$ cat config.mk
export PLATFORM = ihp-sg13g2
export DESIGN_NAME = ppt_reg_bank
export DESIGN_NICKNAME = d
export VERILOG_FILES = /design/src/rtl/ppt_reg_bank.sv
export SDC_FILE = /design/constraint.sdc
export NUM_CORES = 1
export LEC_CHECK = 0
export ABC_AREA = 1
export ABC_CLOCK_PERIOD_IN_PS = 1650
export BUFFER_PORTS_ARGS = -buffer_cell sg13g2_buf_2
export CORE_MARGIN = 20
export CORE_UTILIZATION = 55
export DETAILED_ROUTE_END_ITERATION = 8
export MAX_ROUTING_LAYER = Metal4
export PLACE_DENSITY = 0.79
export SETUP_SLACK_MARGIN = 0.3
export SLEW_MARGIN = 30
export SYNTH_ARGS = -nofsm -noshare
export SYNTH_HDL_FRONTEND = slang
export SYNTH_SLANG_ARGS = --single-unit
$ cat constraint.sdc
create_clock -name clk -period 1.65 [get_ports clk]
set_input_delay 0 -clock clk [delete_from_list [all_inputs] [get_ports clk]]
set_output_delay 0 -clock clk [all_outputs]
set_load 0.005 [all_outputs]
$ cat src/rtl/ppt_reg_bank.sv
// ppt_reg_bank -- byte-level register file between the I2C slave and the
// pulse generator / pulse counter.
//
// Decodes START/STOP strobes and received bytes from the I2C slave (already
// in the clk domain), keeps a 3-bit auto-incrementing register pointer and
// drives the pulse generator configuration.
//
// Register map (ptr):
//   0 CTRL  : bit0 run (RW), bit1 clear (W1 pulses count_clr, reads 0),
//             bit7 err (reads sticky flag, W1 clears), other bits read 0
//   1 PER_L, 2 PER_H, 3 WID_L, 4 WID_H : RW. The low byte goes to a shadow,
//             and the high-byte write commits the 16-bit value atomically.
//   5 CNT_L, 6 CNT_H : RO, pulse count
//   7 ID    : RO, ID_VALUE
//
// Ports:
//   clk, rst_n        clock, synchronous active-low reset
//   start, stop       I2C START/repeated START and STOP strobes
//   wr_valid, wr_data received byte strobe and byte
//   rd_req            request for the next byte to transmit
//   rd_data, rd_valid registered read byte, valid one cycle after rd_req
//   count             live pulse counter value
//   run               pulse generator/counter enable
//   pulse_period      committed period
//   pulse_width       committed width
//   count_clr         one-cycle pulse counter clear strobe
//   err               sticky flag: a width/period commit was rejected
//
// Configuration macro: PPT_REGS_SNAPSHOT_EN. When it is defined, a CNT_L read
// latches count[15:8] and a later CNT_H read returns that latched byte. When
// it is undefined, CNT_H returns the live count[15:8].

module ppt_reg_bank #(
  parameter logic [15:0] RST_PERIOD = 16'd10,
  parameter logic [15:0] RST_WIDTH  = 16'd2,
  parameter logic [7:0]  ID_VALUE   = 8'hA5
) (
  input  logic        clk,
  input  logic        rst_n,
  input  logic        start,
  input  logic        stop,
  input  logic        wr_valid,
  input  logic [7:0]  wr_data,
  input  logic        rd_req,
  output logic [7:0]  rd_data,
  output logic        rd_valid,
  input  logic [15:0] count,
  output logic        run,
  output logic [15:0] pulse_period,
  output logic [15:0] pulse_width,
  output logic        count_clr,
  output logic        err
);

  typedef enum logic [1:0] {
    IDLE = 2'd0,
    ADDR = 2'd1,
    DATA = 2'd2
  } state_t;

  localparam logic [2:0] A_CTRL  = 3'd0;
  localparam logic [2:0] A_PER_L = 3'd1;
  localparam logic [2:0] A_PER_H = 3'd2;
  localparam logic [2:0] A_WID_L = 3'd3;
  localparam logic [2:0] A_WID_H = 3'd4;
  localparam logic [2:0] A_CNT_L = 3'd5;
  localparam logic [2:0] A_CNT_H = 3'd6;
  localparam logic [2:0] A_ID    = 3'd7;

  state_t      state;
  logic [2:0]  ptr;
  logic [7:0]  per_shadow;
  logic [7:0]  wid_shadow;
  logic [7:0]  cnt_hi_rd;

  // The candidate values a high-byte write would commit. A period commit
  // checks against the current width, and a width commit checks against the
  // current period. The bounds stay consistent because only one half can
  // change per write.
  logic [15:0] per_cand;
  logic [15:0] wid_cand;
  logic        per_ok;
  logic        wid_ok;

  assign per_cand = {wr_data, per_shadow};
  assign wid_cand = {wr_data, wid_shadow};
  assign per_ok   = (per_cand != 16'd0) && (pulse_width < per_cand);
  assign wid_ok   = (pulse_period != 16'd0) && (wid_cand < pulse_period);

`ifdef PPT_REGS_SNAPSHOT_EN
  logic [7:0] cnt_snap;

  assign cnt_hi_rd = cnt_snap;
`else
  assign cnt_hi_rd = count[15:8];
`endif

  // Read mux. The period and width registers return committed values, never
  // the shadows.
  function automatic logic [7:0] reg_read(input logic [2:0] a);
    logic [7:0] d;
    d = 8'h00;
    case (a)
      A_CTRL:  d = {err, 6'd0, run};
      A_PER_L: d = pulse_period[7:0];
      A_PER_H: d = pulse_period[15:8];
      A_WID_L: d = pulse_width[7:0];
      A_WID_H: d = pulse_width[15:8];
      A_CNT_L: d = count[7:0];
      A_CNT_H: d = cnt_hi_rd;
      A_ID:    d = ID_VALUE;
      default: d = 8'h00;
    endcase
    return d;
  endfunction

  // NOTE: all state is updated with non-blocking assignments, so every branch
  // below reads the pre-edge values of ptr, shadows and outputs.
  always_ff @(posedge clk) begin
    if (!rst_n) begin
      state        <= IDLE;
      ptr          <= 3'd0;
      per_shadow   <= 8'h00;
      wid_shadow   <= 8'h00;
      run          <= 1'b0;
      pulse_period <= RST_PERIOD;
      pulse_width  <= RST_WIDTH;
      count_clr    <= 1'b0;
      err          <= 1'b0;
      rd_data      <= 8'h00;
      rd_valid     <= 1'b0;
`ifdef PPT_REGS_SNAPSHOT_EN
      cnt_snap     <= 8'h00;
`endif
    end else begin
      // Strobes default low, so each one lasts exactly one cycle.
      count_clr <= 1'b0;
      rd_valid  <= 1'b0;

      // Bus framing strobes win, and a byte or read in the same cycle is dropped.
      if (start) begin
        state <= ADDR;
      end else if (stop) begin
        state <= IDLE;
      end else if (wr_valid) begin
        // A write beats a simultaneous read, and the read gets no reply.
        case (state)
          ADDR: begin
            ptr   <= wr_data[2:0];
            state <= DATA;
          end
          DATA: begin
            ptr <= ptr + 3'd1;
            case (ptr)
              A_CTRL: begin
                run       <= wr_data[0];
                count_clr <= wr_data[1];
                if (wr_data[7]) err <= 1'b0;
              end
              A_PER_L: per_shadow <= wr_data;
              A_PER_H: begin
                if (per_ok) pulse_period <= per_cand;
                else        err          <= 1'b1;
              end
              A_WID_L: wid_shadow <= wr_data;
              A_WID_H: begin
                if (wid_ok) pulse_width <= wid_cand;
                else        err         <= 1'b1;
              end
              default: ;  // CNT_L, CNT_H and ID are read-only
            endcase
          end
          default: ;  // IDLE ignores received bytes
        endcase
      end else if (rd_req) begin
        rd_valid <= 1'b1;
        if (state == IDLE) begin
          rd_data <= 8'hFF;
        end else begin
          rd_data <= reg_read(ptr);
          ptr     <= ptr + 3'd1;
          state   <= DATA;
`ifdef PPT_REGS_SNAPSHOT_EN
          if (ptr == A_CNT_L) cnt_snap <= count[15:8];
`endif
        end
      end
    end
  end

endmodule

# Yosys cells after proc, flatten, opt, wreduce, memory -nomap -nowiden
# Cells that the tools add are included.
[totals]
regBits = 65
inputBits = 30
out_inout_bits = 44
word_cells = 77
[classes]
add_sub_neg = 1
n_lt_le_gt_ge = 2
eq_ne = 17
mux = 17
bitwise_logic = 6
n_reduce_logical = 22
[op_table]
columns = ["op", "n"]
rows = [
  ["case mux 8 bit (8 select lines)", 1],
  ["< comparator 16 bit", 2],
  ["nonzero test 16 bit", 2],
  ["AND reduction 5 bit", 4],
  ["equality test 3 bit (second input constant)", 4],
  ["AND reduction 6 bit", 2],
  ["two-way mux 3 bit", 3],
  ["two-way mux 2 bit", 4],
  ["two-way mux 8 bit", 1],
  ["inequality test 2 bit (second input constant)", 4],
  ["AND reduction 8 bit", 1],
  ["equality test 3 x 2 -> 1 bit (second input constant)", 2],
  ["two-way mux 1 bit", 6],
  ["NOT 1 bit", 6],
  ["case mux 3 bit (2 select lines)", 1],
  ["AND reduction 3 bit", 2],
  ["OR reduction 6 bit", 1],
  ["inequality test 4 x 3 -> 1 bit (second input constant)", 1],
  ["inequality test 4 bit (second input constant)", 1],
  ["AND reduction 4 bit", 1],
  ["nonzero test 4 bit", 1],
  ["OR reduction 4 bit", 1],
  ["adder 3 x 1 -> 3 bit (second input constant)", 1],
  ["equality test 3 x 1 -> 1 bit (second input constant)", 1],
  ["other kinds (11)", 12],
]

# Longest topological paths before layout
# Gate-level depths: netlist of run 1.
[depth]
word_depth = 6
depth_mapped = 17
depth_no_buf = 17

# Worst setup path before layout of run 1
# No wires, ideal clock.
[synth_path]
kind = "flip-flop to flip-flop"
start = "register pulse_period[2]"
end = "register pulse_width[11]"
setup_ns = 0.123
t_arrival_ns = 1.089
required_time_ns = 1.527
path_slack_ns = 0.438
stages_incl_launch_ff = 17
n_path_buf = 2
synth_period_minus_slack_ns = 1.212
path_cell_list = "dfrbpq_1 -> xor2_1 -> nor2_1 -> nand2_1 -> nand2_1 -> nand2_1 -> nand2_1 -> nand2_1 -> nand2_1 -> nand2_1 -> nand2_1 -> nand2_2 -> nand3_1 -> buf_8 -> buf_16 -> o21ai_1 -> a21oi_1"
[synth_between]
elab_chain_len = 3
elab_cells_between_ends = 4
classes_between = "order compare: 1; reduce/logical: 3"
[synth_lines]
columns = ["item", "line", "rtl"]
rows = [
  ["start, declared", "49", "output logic [15:0] pulse_period,"],
  ["start signal, assigned", "162", "if (per_ok) pulse_period <= per_cand;"],
  ["< comparator 16 bit / nonzero test 16 bit (equally long branches)", "88", "assign wid_ok = (pulse_period != 16'd0) && (wid_cand < pulse_period);"],
  ["logical AND 1 bit (*)", "88", ""],
  ["AND reduction 6 bit (no line) (*)", "n/a", ""],
  ["end signal, assigned", "167", "if (wid_ok) pulse_width <= wid_cand;"],
  ["end, declared", "50", "output logic [15:0] pulse_width,"],
]
# Every way passes the cells marked *; elsewhere a longest branch is shown, timed or not.
# A chain may end at the register's enable or synchronous reset.

# Worst setup path in the final report of run 1
[layout_path]
start = "register pulse_period[9]"
end = "register pulse_width[6]"
# Same word-level chain as after synthesis.

==> impl_metrics.ini, run 1 <==
[setup_path]
arrival_ns = 1.61
timing.critical_path.fanout_max = 8
critPathCaptureType = flip-flop
worstPathRequired_ns = 1.85
setup.worst_path.class = reg2reg
setup.worst_path.start_class = flip-flop

[route]
drc_errors = 0
routedWlPerCell_um = 24.8
finalWirelength_mm = 17.7
postRouteAntennaNets = 0
drt-initial-drc-count = 353
dr_total_vias = 4060
vias_per_cell = 5.69
drt-pass1-iter-count = 5

[pwr]
irDropWorstVdd_v = 0.0101
p_leak_uw = 0.263
cellPowerDensity_nw_per_um2 = 383
totalPowerFinal_uw = 3600

[timing]
max_clock_freq_ghz = 0.712
max_slew.worst_pin.slew_ns = 0.297
drv_fanout = 1
finalCritPeriodShare_pct = 85.1
final_critical_path_setup_slack_ns = 0.246
relSlewSlack_pct = 88.2
hold-worst-slack_ns = -0.0612
setup_repair_after_global_routing_missed_its_margin = true
setup-violations-final = 0
number_of_max_slew_violations_in_the_final_report = 0
totalNegativeSetupSlack_ns = 0
worst_clock_skew_ns = 0.00473
finalHoldViolations = 4
timing.final.crit_period_ns = 1.40

[clock_network]
clock_latency_on_the_worst_skew_pair_ns = 0.34
cts-buffers-inserted = 17
cts-hold-fix-buffers = 29
cts.sink_count = 65
tritoncts_clock_tree = built
number_of_h_tree_levels = 4
clock_tree.buffer_depth = 2
clockRootBuffer = sg13g2_buf_4
clk_pin_slew_worst_paths_ns = 0.03

[global_routing]
first_global_vias = 3879
grtUsageTotal_pct = 13.9
grt_start_max_net_pins = 17
grt_pass1_wl_mm = 26.6
antenna_found_initial = 0
globalRouteOverflowTotal = 0

[die]
die_h_um = 154
taps = 0
die_width_um = 154
die_area_um2 = 23800
initial_utilization_pct = 57.5
coreArea_um2 = 12500
row_count = 29
boundaryPins = 74

[layout]
antennaDiodeCount = 0
multi_input_comb_area_um2 = 3010
area_growth_syn_to_layout_pct = 30.6
final_layout_size_suffix_gt1_share_pct = 27.2
mostFrequentLayoutCell = sg13g2_buf_2
regArea_um2 = 3200
most-common-layout-cells = sg13g2_buf_2, sg13g2_inv_1, sg13g2_o21ai_1, sg13g2_tiehi, sg13g2_a21oi_1
finish.net_count = 730
stdcell_area_um2 = 9410
layout.cells.non_filler = 713
fill_cells = 560

[logic_synthesis]
syn-mean-instance-area_um2 = 15.0
dominant_combinational_cell_family_by_area_after_synthesis = compound AO/OA/AOI/OAI gates
synthXorXnorAreaFrac_pct = 0.403
synth.mux.area_fraction_pct = 0
simple_gate_share_of_the_synthesized_area_pct = 17.0
synth.lib_cells_used.distinct = 31
synth_compound_gate_area_share_pct = 23.3
synth.cell_area_um2 = 7200
netlist_instances = 481
synth.ff_latch_count = 65
synth_seq_area_share_pct = 44.2
synthesis.yosys.warnings = 1

[placement]
detailed_place.area_um2 = 7990
minimum_setup_slack_after_placement_ns = 0.102
post-place-cells = 625
gp_congestion = 0.644
port_buffers = 73
dp.final_hpwl_mm = 13.3

[run_status]
violated_checks = hold timing, fanout limit
outcome = complete, but fails checks

[run]
total_of_max_cap_violations = 0

[worst_hold_path]
timing.hold.worst.class = in2reg
-- flip-flops by register name (all words and copies together), names as in the netlist --
signal        cells
count_clr         1
rd_data           8
rd_valid          1
pulse_width      16
run               1
ptr               3
pulse_period     16
wid_shadow        8
state             2
per_shadow        8
err               1
-- report_power, final --
group | total (uW) | switching, uW | internal (uW)
registers | 2140 | 5.82 | 2140
clock network | 1250 | 490 | 758
logic | 209 | 120 | 89.4
total | 3600 | 616 | 2980
-- per-stage QoR --
step | util [%] | hold WS, ns
after CTS | 73.4 | -0.0668
final | 75.1 | -0.0612
after floorplan | - | 0.108
after global placement | 63.8 | 0.190
after global routing | 75.1 | -0.0837
after detailed placement | 63.8 | 0.189
-- logic make-up (layout without fill, tap and decap cells) --
group                     after synthesis  count (layout)
other                                   1              65
buffers and inverters                 106             274
DFF                                    65              65
AOI/OAI and AO/OA                     166             166
xor gates and xnor gates                2               2
and+or+nand+nor                       141             141
-- cells in the mapped netlist --
library cell | count | area [um2]
sg13g2_nor3_2 | 2 | 32.7
sg13g2_a221oi_1 | 15 | 218
sg13g2_buf_1 | 5 | 36.3
sg13g2_buf_16 | 7 | 318
sg13g2_xor2_1 | 1 | 14.5
sg13g2_a21oi_2 | 12 | 174
sg13g2_nand2b_1 | 3 | 27.2
sg13g2_nor3_1 | 4 | 36.3
sg13g2_nor2_2 | 9 | 98.0
sg13g2_buf_8 | 8 | 189
sg13g2_nand2_1 | 48 | 348
sg13g2_nand2_2 | 12 | 131
sg13g2_nor4_1 | 3 | 32.7
sg13g2_buf_2 | 2 | 18.1
sg13g2_inv_2 | 9 | 65.3
sg13g2_xnor2_1 | 1 | 14.5
sg13g2_nand3b_1 | 1 | 12.7
sg13g2_nor2b_1 | 5 | 45.4
sg13g2_tiehi | 1 | 7.26
sg13g2_dfrbpq_1 | 65 | 3180
sg13g2_buf_4 | 2 | 29.0
sg13g2_nand4_1 | 2 | 21.8
sg13g2_a21oi_1 | 57 | 517
sg13g2_inv_4 | 5 | 54.4
sg13g2_inv_1 | 68 | 370
sg13g2_o21ai_1 | 68 | 617
sg13g2_nor2_1 | 40 | 290
sg13g2_and2_1 | 2 | 18.1
sg13g2_nor4_2 | 3 | 65.3
sg13g2_nand3_1 | 7 | 63.5
sg13g2_a22oi_1 | 14 | 152
-- worst max-delay path, stage by stage (launching register included) --
cell	delay, ns
sg13g2_dfrbpq_1	0.20
sg13g2_inv_1	0.08
sg13g2_nor2_1	0.07
sg13g2_a21oi_1	0.11
sg13g2_nand4_1	0.14
sg13g2_nor2b_2	0.08
sg13g2_nand2_2	0.06
sg13g2_nand2_2	0.03
sg13g2_nand2_2	0.05
sg13g2_nand3_1	0.07
sg13g2_buf_1	0.10
sg13g2_buf_4	0.12
sg13g2_o21ai_1	0.06
sg13g2_a21oi_1	0.08
-- final cells by class --
class	count	share of cell area [%]
clock buffer	17	4.17
clock inverter	15	0.868
inverter	82	5.52
multi-input combinational	309	32.0
sequential	65	34.1
tie	65	5.01
timing repair buffer	160	18.3
-- path summary, 6_finish.rpt --
path | start | to | slack (ns) | cells past startpoint
max reg2reg | pulse_period[9]$_SDFFE_PN0P_ | pulse_width[6]$_SDFFE_PN0P_ | 0.25 | 13
min | wr_data[5] | wid_shadow[5]$_SDFFE_PN0P_ | -0.06 | 3
min reg2reg | pulse_period[0]$_SDFFE_PN0P_ | pulse_period[0]$_SDFFE_PN0P_ | 0.31 | 2
max | pulse_period[9]$_SDFFE_PN0P_ | pulse_width[6]$_SDFFE_PN0P_ | 0.25 | 13
-- routing by layer --
layer | wire [um] | GRT usage [%]
Metal2 | 9030 | 25.9
Metal3 | 7610 | 15.3
Metal4 | 1030 | 0
Metal5 | 0 | -
-- what timing repair did --
item,CTS,global route
setup buffers,10,17
gates cloned,0,0
hold endpoints to repair,46,4
endpoints found under the setup margin,30,41
resized for setup,44,21
pin swaps,9,18
Note: power is estimated with default switching activity, not from simulation.
==> run 2, diff against run 1 <==
--- a/config.mk
+++ b/config.mk
@@ -6,11 +6,12 @@
 export NUM_CORES = 1
 export LEC_CHECK = 0
 export ABC_AREA = 1
-export ABC_CLOCK_PERIOD_IN_PS = 1650
+export ABC_CLOCK_PERIOD_IN_PS = 1500
 export BUFFER_PORTS_ARGS = -buffer_cell sg13g2_buf_2
 export CORE_MARGIN = 20
 export CORE_UTILIZATION = 55
 export DETAILED_ROUTE_END_ITERATION = 8
+export HOLD_SLACK_MARGIN = 0.1
 export MAX_ROUTING_LAYER = Metal4
 export PLACE_DENSITY = 0.79
 export SETUP_SLACK_MARGIN = 0.3
==> constraint.sdc (replaced) <==
create_clock -name clk -period 1.5 [get_ports clk]
set_input_delay 0 -clock clk [delete_from_list [all_inputs] [get_ports clk]]
set_output_delay 0 -clock clk [all_outputs]
set_load 0.005 [all_outputs]
==> impl_metrics.ini, run 2 (synthesized netlist as in run 1, its figures left out) <==
[timing]
setup-violations-final = 12
number_of_max_slew_violations_in_the_final_report = 0
drv_fanout = 1
finalCritPeriodShare_pct = 104
relSlewSlack_pct = 89.0
final_critical_path_setup_slack_ns = -0.0554
totalNegativeSetupSlack_ns = -0.183
worst_clock_skew_ns = 0.00716
hold-worst-slack_ns = 0.209
max_slew.worst_pin.slew_ns = 0.276
timing.final.crit_period_ns = 1.56
finalHoldViolations = 0
max_clock_freq_ghz = 0.643
setup_repair_after_global_routing_missed_its_margin = true

[route]
drt-initial-drc-count = 368
vias_per_cell = 5.84
drc_errors = 0
postRouteAntennaNets = 0
finalWirelength_mm = 19.2
routedWlPerCell_um = 26.1
dr_total_vias = 4285
drt-pass1-iter-count = 5

[pwr]
irDropWorstVdd_v = 0.00877
p_leak_uw = 0.248
cellPowerDensity_nw_per_um2 = 408

[run]
total_of_max_cap_violations = 0

[clock_network]
clock_latency_on_the_worst_skew_pair_ns = 0.34
cts-buffers-inserted = 17
clk_pin_slew_worst_paths_ns = 0.03
clockRootBuffer = sg13g2_buf_4
number_of_h_tree_levels = 4
cts.sink_count = 65
clock_tree.buffer_depth = 2
tritoncts_clock_tree = built

[placement]
port_buffers = 73
detailed_place.area_um2 = 8070
gp_congestion = 0.665
post-place-cells = 631
dp.final_hpwl_mm = 13.5

[setup_path]
critPathCaptureType = flip-flop
r2r-end = pulse_period[2]$_SDFFE_PN0P_
startpoint = per_shadow[3]$_SDFFE_PN0P_
arrival_ns = 1.77
worstPathRequired_ns = 1.72
setup.worst_path.start_class = flip-flop
regToRegSetupSlack_ns = -0.06
timing.critical_path.fanout_max = 6
worstReg2RegStart = per_shadow[3]$_SDFFE_PN0P_
setup.worst_path.class = reg2reg
reg2regPathDepth = 19

[die]
die_area_um2 = 23800
coreArea_um2 = 12500
row_count = 29
boundaryPins = 74
taps = 0
die_h_um = 154
die_width_um = 154
initial_utilization_pct = 57.5

[global_routing]
first_global_vias = 4134
antenna_found_initial = 0
grt_start_max_net_pins = 17
globalRouteOverflowTotal = 0
grtUsageTotal_pct = 14.8
grt_pass1_wl_mm = 28.3

[run_status]
outcome = complete, but fails checks
violated_checks = fanout limit, setup timing

[worst_hold_path]
end_of_the_worst_hold_path = pulse_width[10]$_SDFFE_PN0P_
hold_path_startpoint = wr_data[2]
hold_depth = 4
timing.hold.worst.class = in2reg

[layout]
antennaDiodeCount = 0
final_layout_size_suffix_gt1_share_pct = 27.5
mostFrequentLayoutCell = sg13g2_buf_2
top_registers = pulse_period x16, pulse_width x16
layout.cells.non_filler = 734
stdcell_area_um2 = 9730
finish.net_count = 751
most-common-layout-cells = sg13g2_buf_2, sg13g2_inv_1, sg13g2_o21ai_1, sg13g2_tiehi, sg13g2_dfrbpq_1
area_growth_syn_to_layout_pct = 35.2
[run 2: area by class of cell]
class	instances	area (um2)
clock buffers	17	392
repair buffers	181	2080
tie cells	65	472
clock inverters	15	81.6
fillers	535	2790
inverters	82	503
flip-flops and latches	65	3200
multi-input cells	309	3010
[run 2: metrics by stage]
stage / worst slack [ns] / utilization (%) / total power, uW
final: -0.0554 / 77.7 / 3970
after global routing: -0.127 / 77.7 / 4080
after CTS: 0.0499 / 75.9 / 3970
after detailed placement: -0.110 / 64.5 / 2550
after global placement: -0.0391 / 64.5 / 2550
after floorplan: 0.308 / - / 2520
[run 2: worst max-delay path by stage]
stage                                         to  cells after the start
floorplan           pulse_width[11]$_SDFFE_PN0P_                     17
global placement    pulse_period[6]$_SDFFE_PN0P_                     17
detailed placement  pulse_period[6]$_SDFFE_PN0P_                     17
CTS                 pulse_period[0]$_SDFFE_PN0P_                     18
global route        pulse_period[0]$_SDFFE_PN0P_                     17
finish              pulse_period[2]$_SDFFE_PN0P_                     19
[run 2: metal layers]
metal / wire length [um] / vias up / track usage, %
Metal1: - / 2096 / -
Metal2: 9630 / 1957 / 27.0
Metal3: 8110 / 232 / 16.2
Metal4: 1420 / 0 / 0.810
Metal5: 0 / - / -
[run 2: repair_timing]
item,CTS,global route
endpoints found under the setup margin,46,53
resized for setup,37,34
pin swaps,18,18
cloned,0,0
hold endpoints to repair,55,20
setup buffers,24,14
hold buffers,34,1
[run 2: worst max-delay path, stage by stage, from the launching register on]
cell             delay, ns
sg13g2_dfrbpq_2       0.21
sg13g2_inv_4          0.03
sg13g2_nor2_2         0.08
sg13g2_nor2_2         0.05
sg13g2_nor2_2         0.06
sg13g2_nand2_2        0.07
sg13g2_nand2_2        0.04
sg13g2_nand2_2        0.05
sg13g2_nand2_2        0.04
sg13g2_nand2_2        0.07
sg13g2_nand2_2        0.05
sg13g2_nand2_2        0.05
sg13g2_nand2_2        0.03
sg13g2_nand3_1        0.12
sg13g2_buf_4          0.13
sg13g2_buf_8          0.08
sg13g2_buf_16         0.07
sg13g2_buf_2          0.07
sg13g2_o21ai_1        0.08
sg13g2_a21oi_1        0.05
[run 2: report_power, final]
part	internal (uW)	total, uW	switching (uW)
clock	834	1370	539
sequential	2350	2360	7.08
combinational	104	244	140
==> run 3, diff against run 2 <==
--- a/config.mk
+++ b/config.mk
@@ -13,7 +13,7 @@
 export DETAILED_ROUTE_END_ITERATION = 8
 export HOLD_SLACK_MARGIN = 0.1
 export MAX_ROUTING_LAYER = Metal4
-export PLACE_DENSITY = 0.79
+export PLACE_DENSITY = 0.88
 export SETUP_SLACK_MARGIN = 0.3
 export SLEW_MARGIN = 30
 export SYNTH_ARGS = -nofsm -noshare
==> impl_metrics.ini, run 3 (synthesized netlist as in run 1, its figures left out) <==
[run_status]
violated_checks = fanout limit, setup timing
outcome = complete, but fails checks

[timing]
number_of_max_slew_violations_in_the_final_report = 0
relSlewSlack_pct = 88.1
setup_repair_after_global_routing_missed_its_margin = true
setup-violations-final = 18
finalHoldViolations = 0
drv_fanout = 1
totalNegativeSetupSlack_ns = -1.81
final_critical_path_setup_slack_ns = -0.187
max_clock_freq_ghz = 0.593
worst_clock_skew_ns = 0.00432
timing.final.crit_period_ns = 1.69
finalCritPeriodShare_pct = 112
max_slew.worst_pin.slew_ns = 0.298
hold-worst-slack_ns = 0.230

[route]
postRouteAntennaNets = 0
drt-metal2-wl_mm = 10.4
routedWlPerCell_um = 31.7
wl_metal4_mm = 3.49
detailroute.wirelength.metal3_mm = 9.27
drt-pass1-iter-count = 4
drc_errors = 0
dr_total_vias = 4754
finalWirelength_mm = 23.2
vias_per_cell = 6.50
drt-initial-drc-count = 532

[worst_hold_path]
hold_path_startpoint = wr_data[7]
hold_depth = 4
end_of_the_worst_hold_path = wid_shadow[7]$_SDFFE_PN0P_
timing.hold.worst.class = in2reg

[setup_path]
setup.worst_path.class = reg2reg
arrival_ns = 1.90
reg2regPathDepth = 12
r2r-end = pulse_period[5]$_SDFFE_PN0P_
worstPathRequired_ns = 1.71
worstReg2RegStart = pulse_width[11]$_SDFFE_PN0P_
regToRegSetupSlack_ns = -0.19
timing.critical_path.fanout_max = 3
critPathCaptureType = flip-flop
setup.worst_path.start_class = flip-flop

[layout]
top_registers = pulse_period x16, pulse_width x16
stdcell_area_um2 = 9810
mostFrequentLayoutCell = sg13g2_buf_2
fill_cells = 440
antennaDiodeCount = 0
finish.net_count = 748
most-common-layout-cells = sg13g2_buf_2, sg13g2_inv_1, sg13g2_o21ai_1, sg13g2_tiehi, sg13g2_a21oi_1
area_growth_syn_to_layout_pct = 36.3
final_layout_size_suffix_gt1_share_pct = 30.5

[clock_network]
cts.sink_count = 65
cts-buffers-inserted = 17
clock_latency_on_the_worst_skew_pair_ns = 0.34
clock_tree.buffer_depth = 2
clockRootBuffer = sg13g2_buf_4
number_of_h_tree_levels = 4
clk_pin_slew_worst_paths_ns = 0.04
tritoncts_clock_tree = built

[die]
taps = 0
row_count = 29
boundaryPins = 74
die_width_um = 154
die_area_um2 = 23800
initial_utilization_pct = 57.5
die_h_um = 154
coreArea_um2 = 12500

[pwr]
irDropWorstVdd_v = 0.00546
cellPowerDensity_nw_per_um2 = 411
p_leak_uw = 0.264
totalPowerFinal_uw = 4030

[global_routing]
first_global_vias = 4399
grt_start_max_net_pins = 17
antenna_found_initial = 0
grtUsageTotal_pct = 16.7
globalRouteOverflowTotal = 0
grt_pass1_wl_mm = 31.6

[run]
total_of_max_cap_violations = 0

[placement]
port_buffers = 73
dp.final_hpwl_mm = 13.8
detailed_place.area_um2 = 8040
gp_congestion = 0.635
[run 3: cell types whose count changed in the layout (fill, tap and decap cells not counted), moves of 4 or more]
cell / previous run / this run
sg13g2_buf_1: 46 / 50
sg13g2_dfrbpq_2: 11 / 21
sg13g2_inv_2: 10 / 14
sg13g2_nand2_2: 17 / 26
sg13g2_inv_1: 80 / 76
sg13g2_dfrbpq_1: 54 / 44
sg13g2_nand2_1: 43 / 34
sg13g2_buf_2: 84 / 79
[run 3: worst max path at each step]
stage                                       from                           end  slack [ns]  cells after the start
CTS                   per_shadow[3]$_SDFFE_PN0P_  pulse_period[7]$_SDFFE_PN0P_        0.08                     17
floorplan           pulse_period[3]$_SDFFE_PN1P_  pulse_width[11]$_SDFFE_PN0P_        0.31                     17
detailed placement    per_shadow[3]$_SDFFE_PN0P_  pulse_period[8]$_SDFFE_PN0P_      -0.008                     17
finish              pulse_width[11]$_SDFFE_PN0P_  pulse_period[5]$_SDFFE_PN0P_       -0.19                     12
global placement      per_shadow[3]$_SDFFE_PN0P_  pulse_period[7]$_SDFFE_PN0P_        0.03                     17
global route        pulse_width[11]$_SDFFE_PN0P_  pulse_period[5]$_SDFFE_PN0P_       -0.19                     12
[run 3: layout make-up]
type | instances | area (um2) | area share [%]
clock buffers | 17 | 392 | 3.99
clock inverters | 15 | 81.6 | 0.832
inverters | 82 | 517 | 5.27
multi-input cells | 309 | 3060 | 31.1
flip-flops and latches | 65 | 3220 | 32.8
tie cells | 65 | 472 | 4.81
repair buffers | 178 | 2070 | 21.1
[run 3: per-layer routing]
| metal | GRT usage [%] | part of all wire, % | vias up |
|---|---|---|---|
| Metal1 | - | - | 2081 |
| Metal5 | - | 0 | - |
| Metal2 | 30.9 | 45 | 2190 |
| Metal4 | 1.95 | 15 | 0 |
| Metal3 | 17.2 | 40 | 483 |
[run 3: through the flow]
step | utilization (%) | std cells | worst slack [ns]
after CTS | 76.1 | 720 | 0.0781
final | 78.4 | 731 | -0.187
after global placement | 64.2 | 630 | 0.0315
after floorplan | - | 545 | 0.308
after detailed placement | 64.2 | 630 | -0.00775
after global routing | 78.4 | 731 | -0.193
[run 3: repair_timing]
action,4_1_cts,5_1_grt
hold buffers,32,0
pin swaps,17,24
gates resized for setup,48,50
hold endpoints to repair,48,0
setup buffers,26,12
endpoints found under the setup margin,43,54
[run 3: where the power goes]
group	total [uW]	switching, uW	internal, uW
sequential	2360	6.96	2350
clock	1420	581	835
combinational	262	158	104
[run 3: worst max-delay path: stages, from the launching register on]
cell	delay (ns)
sg13g2_dfrbpq_2	0.22
sg13g2_inv_1	0.08
sg13g2_nand2_1	0.08
sg13g2_nand3_1	0.18
sg13g2_nor4_2	0.24
sg13g2_nand2_2	0.10
sg13g2_nand2_2	0.05
sg13g2_nand2_2	0.07
sg13g2_nand3_1	0.09
sg13g2_buf_4	0.14
sg13g2_buf_4	0.10
sg13g2_o21ai_1	0.10
sg13g2_a21oi_2	0.10
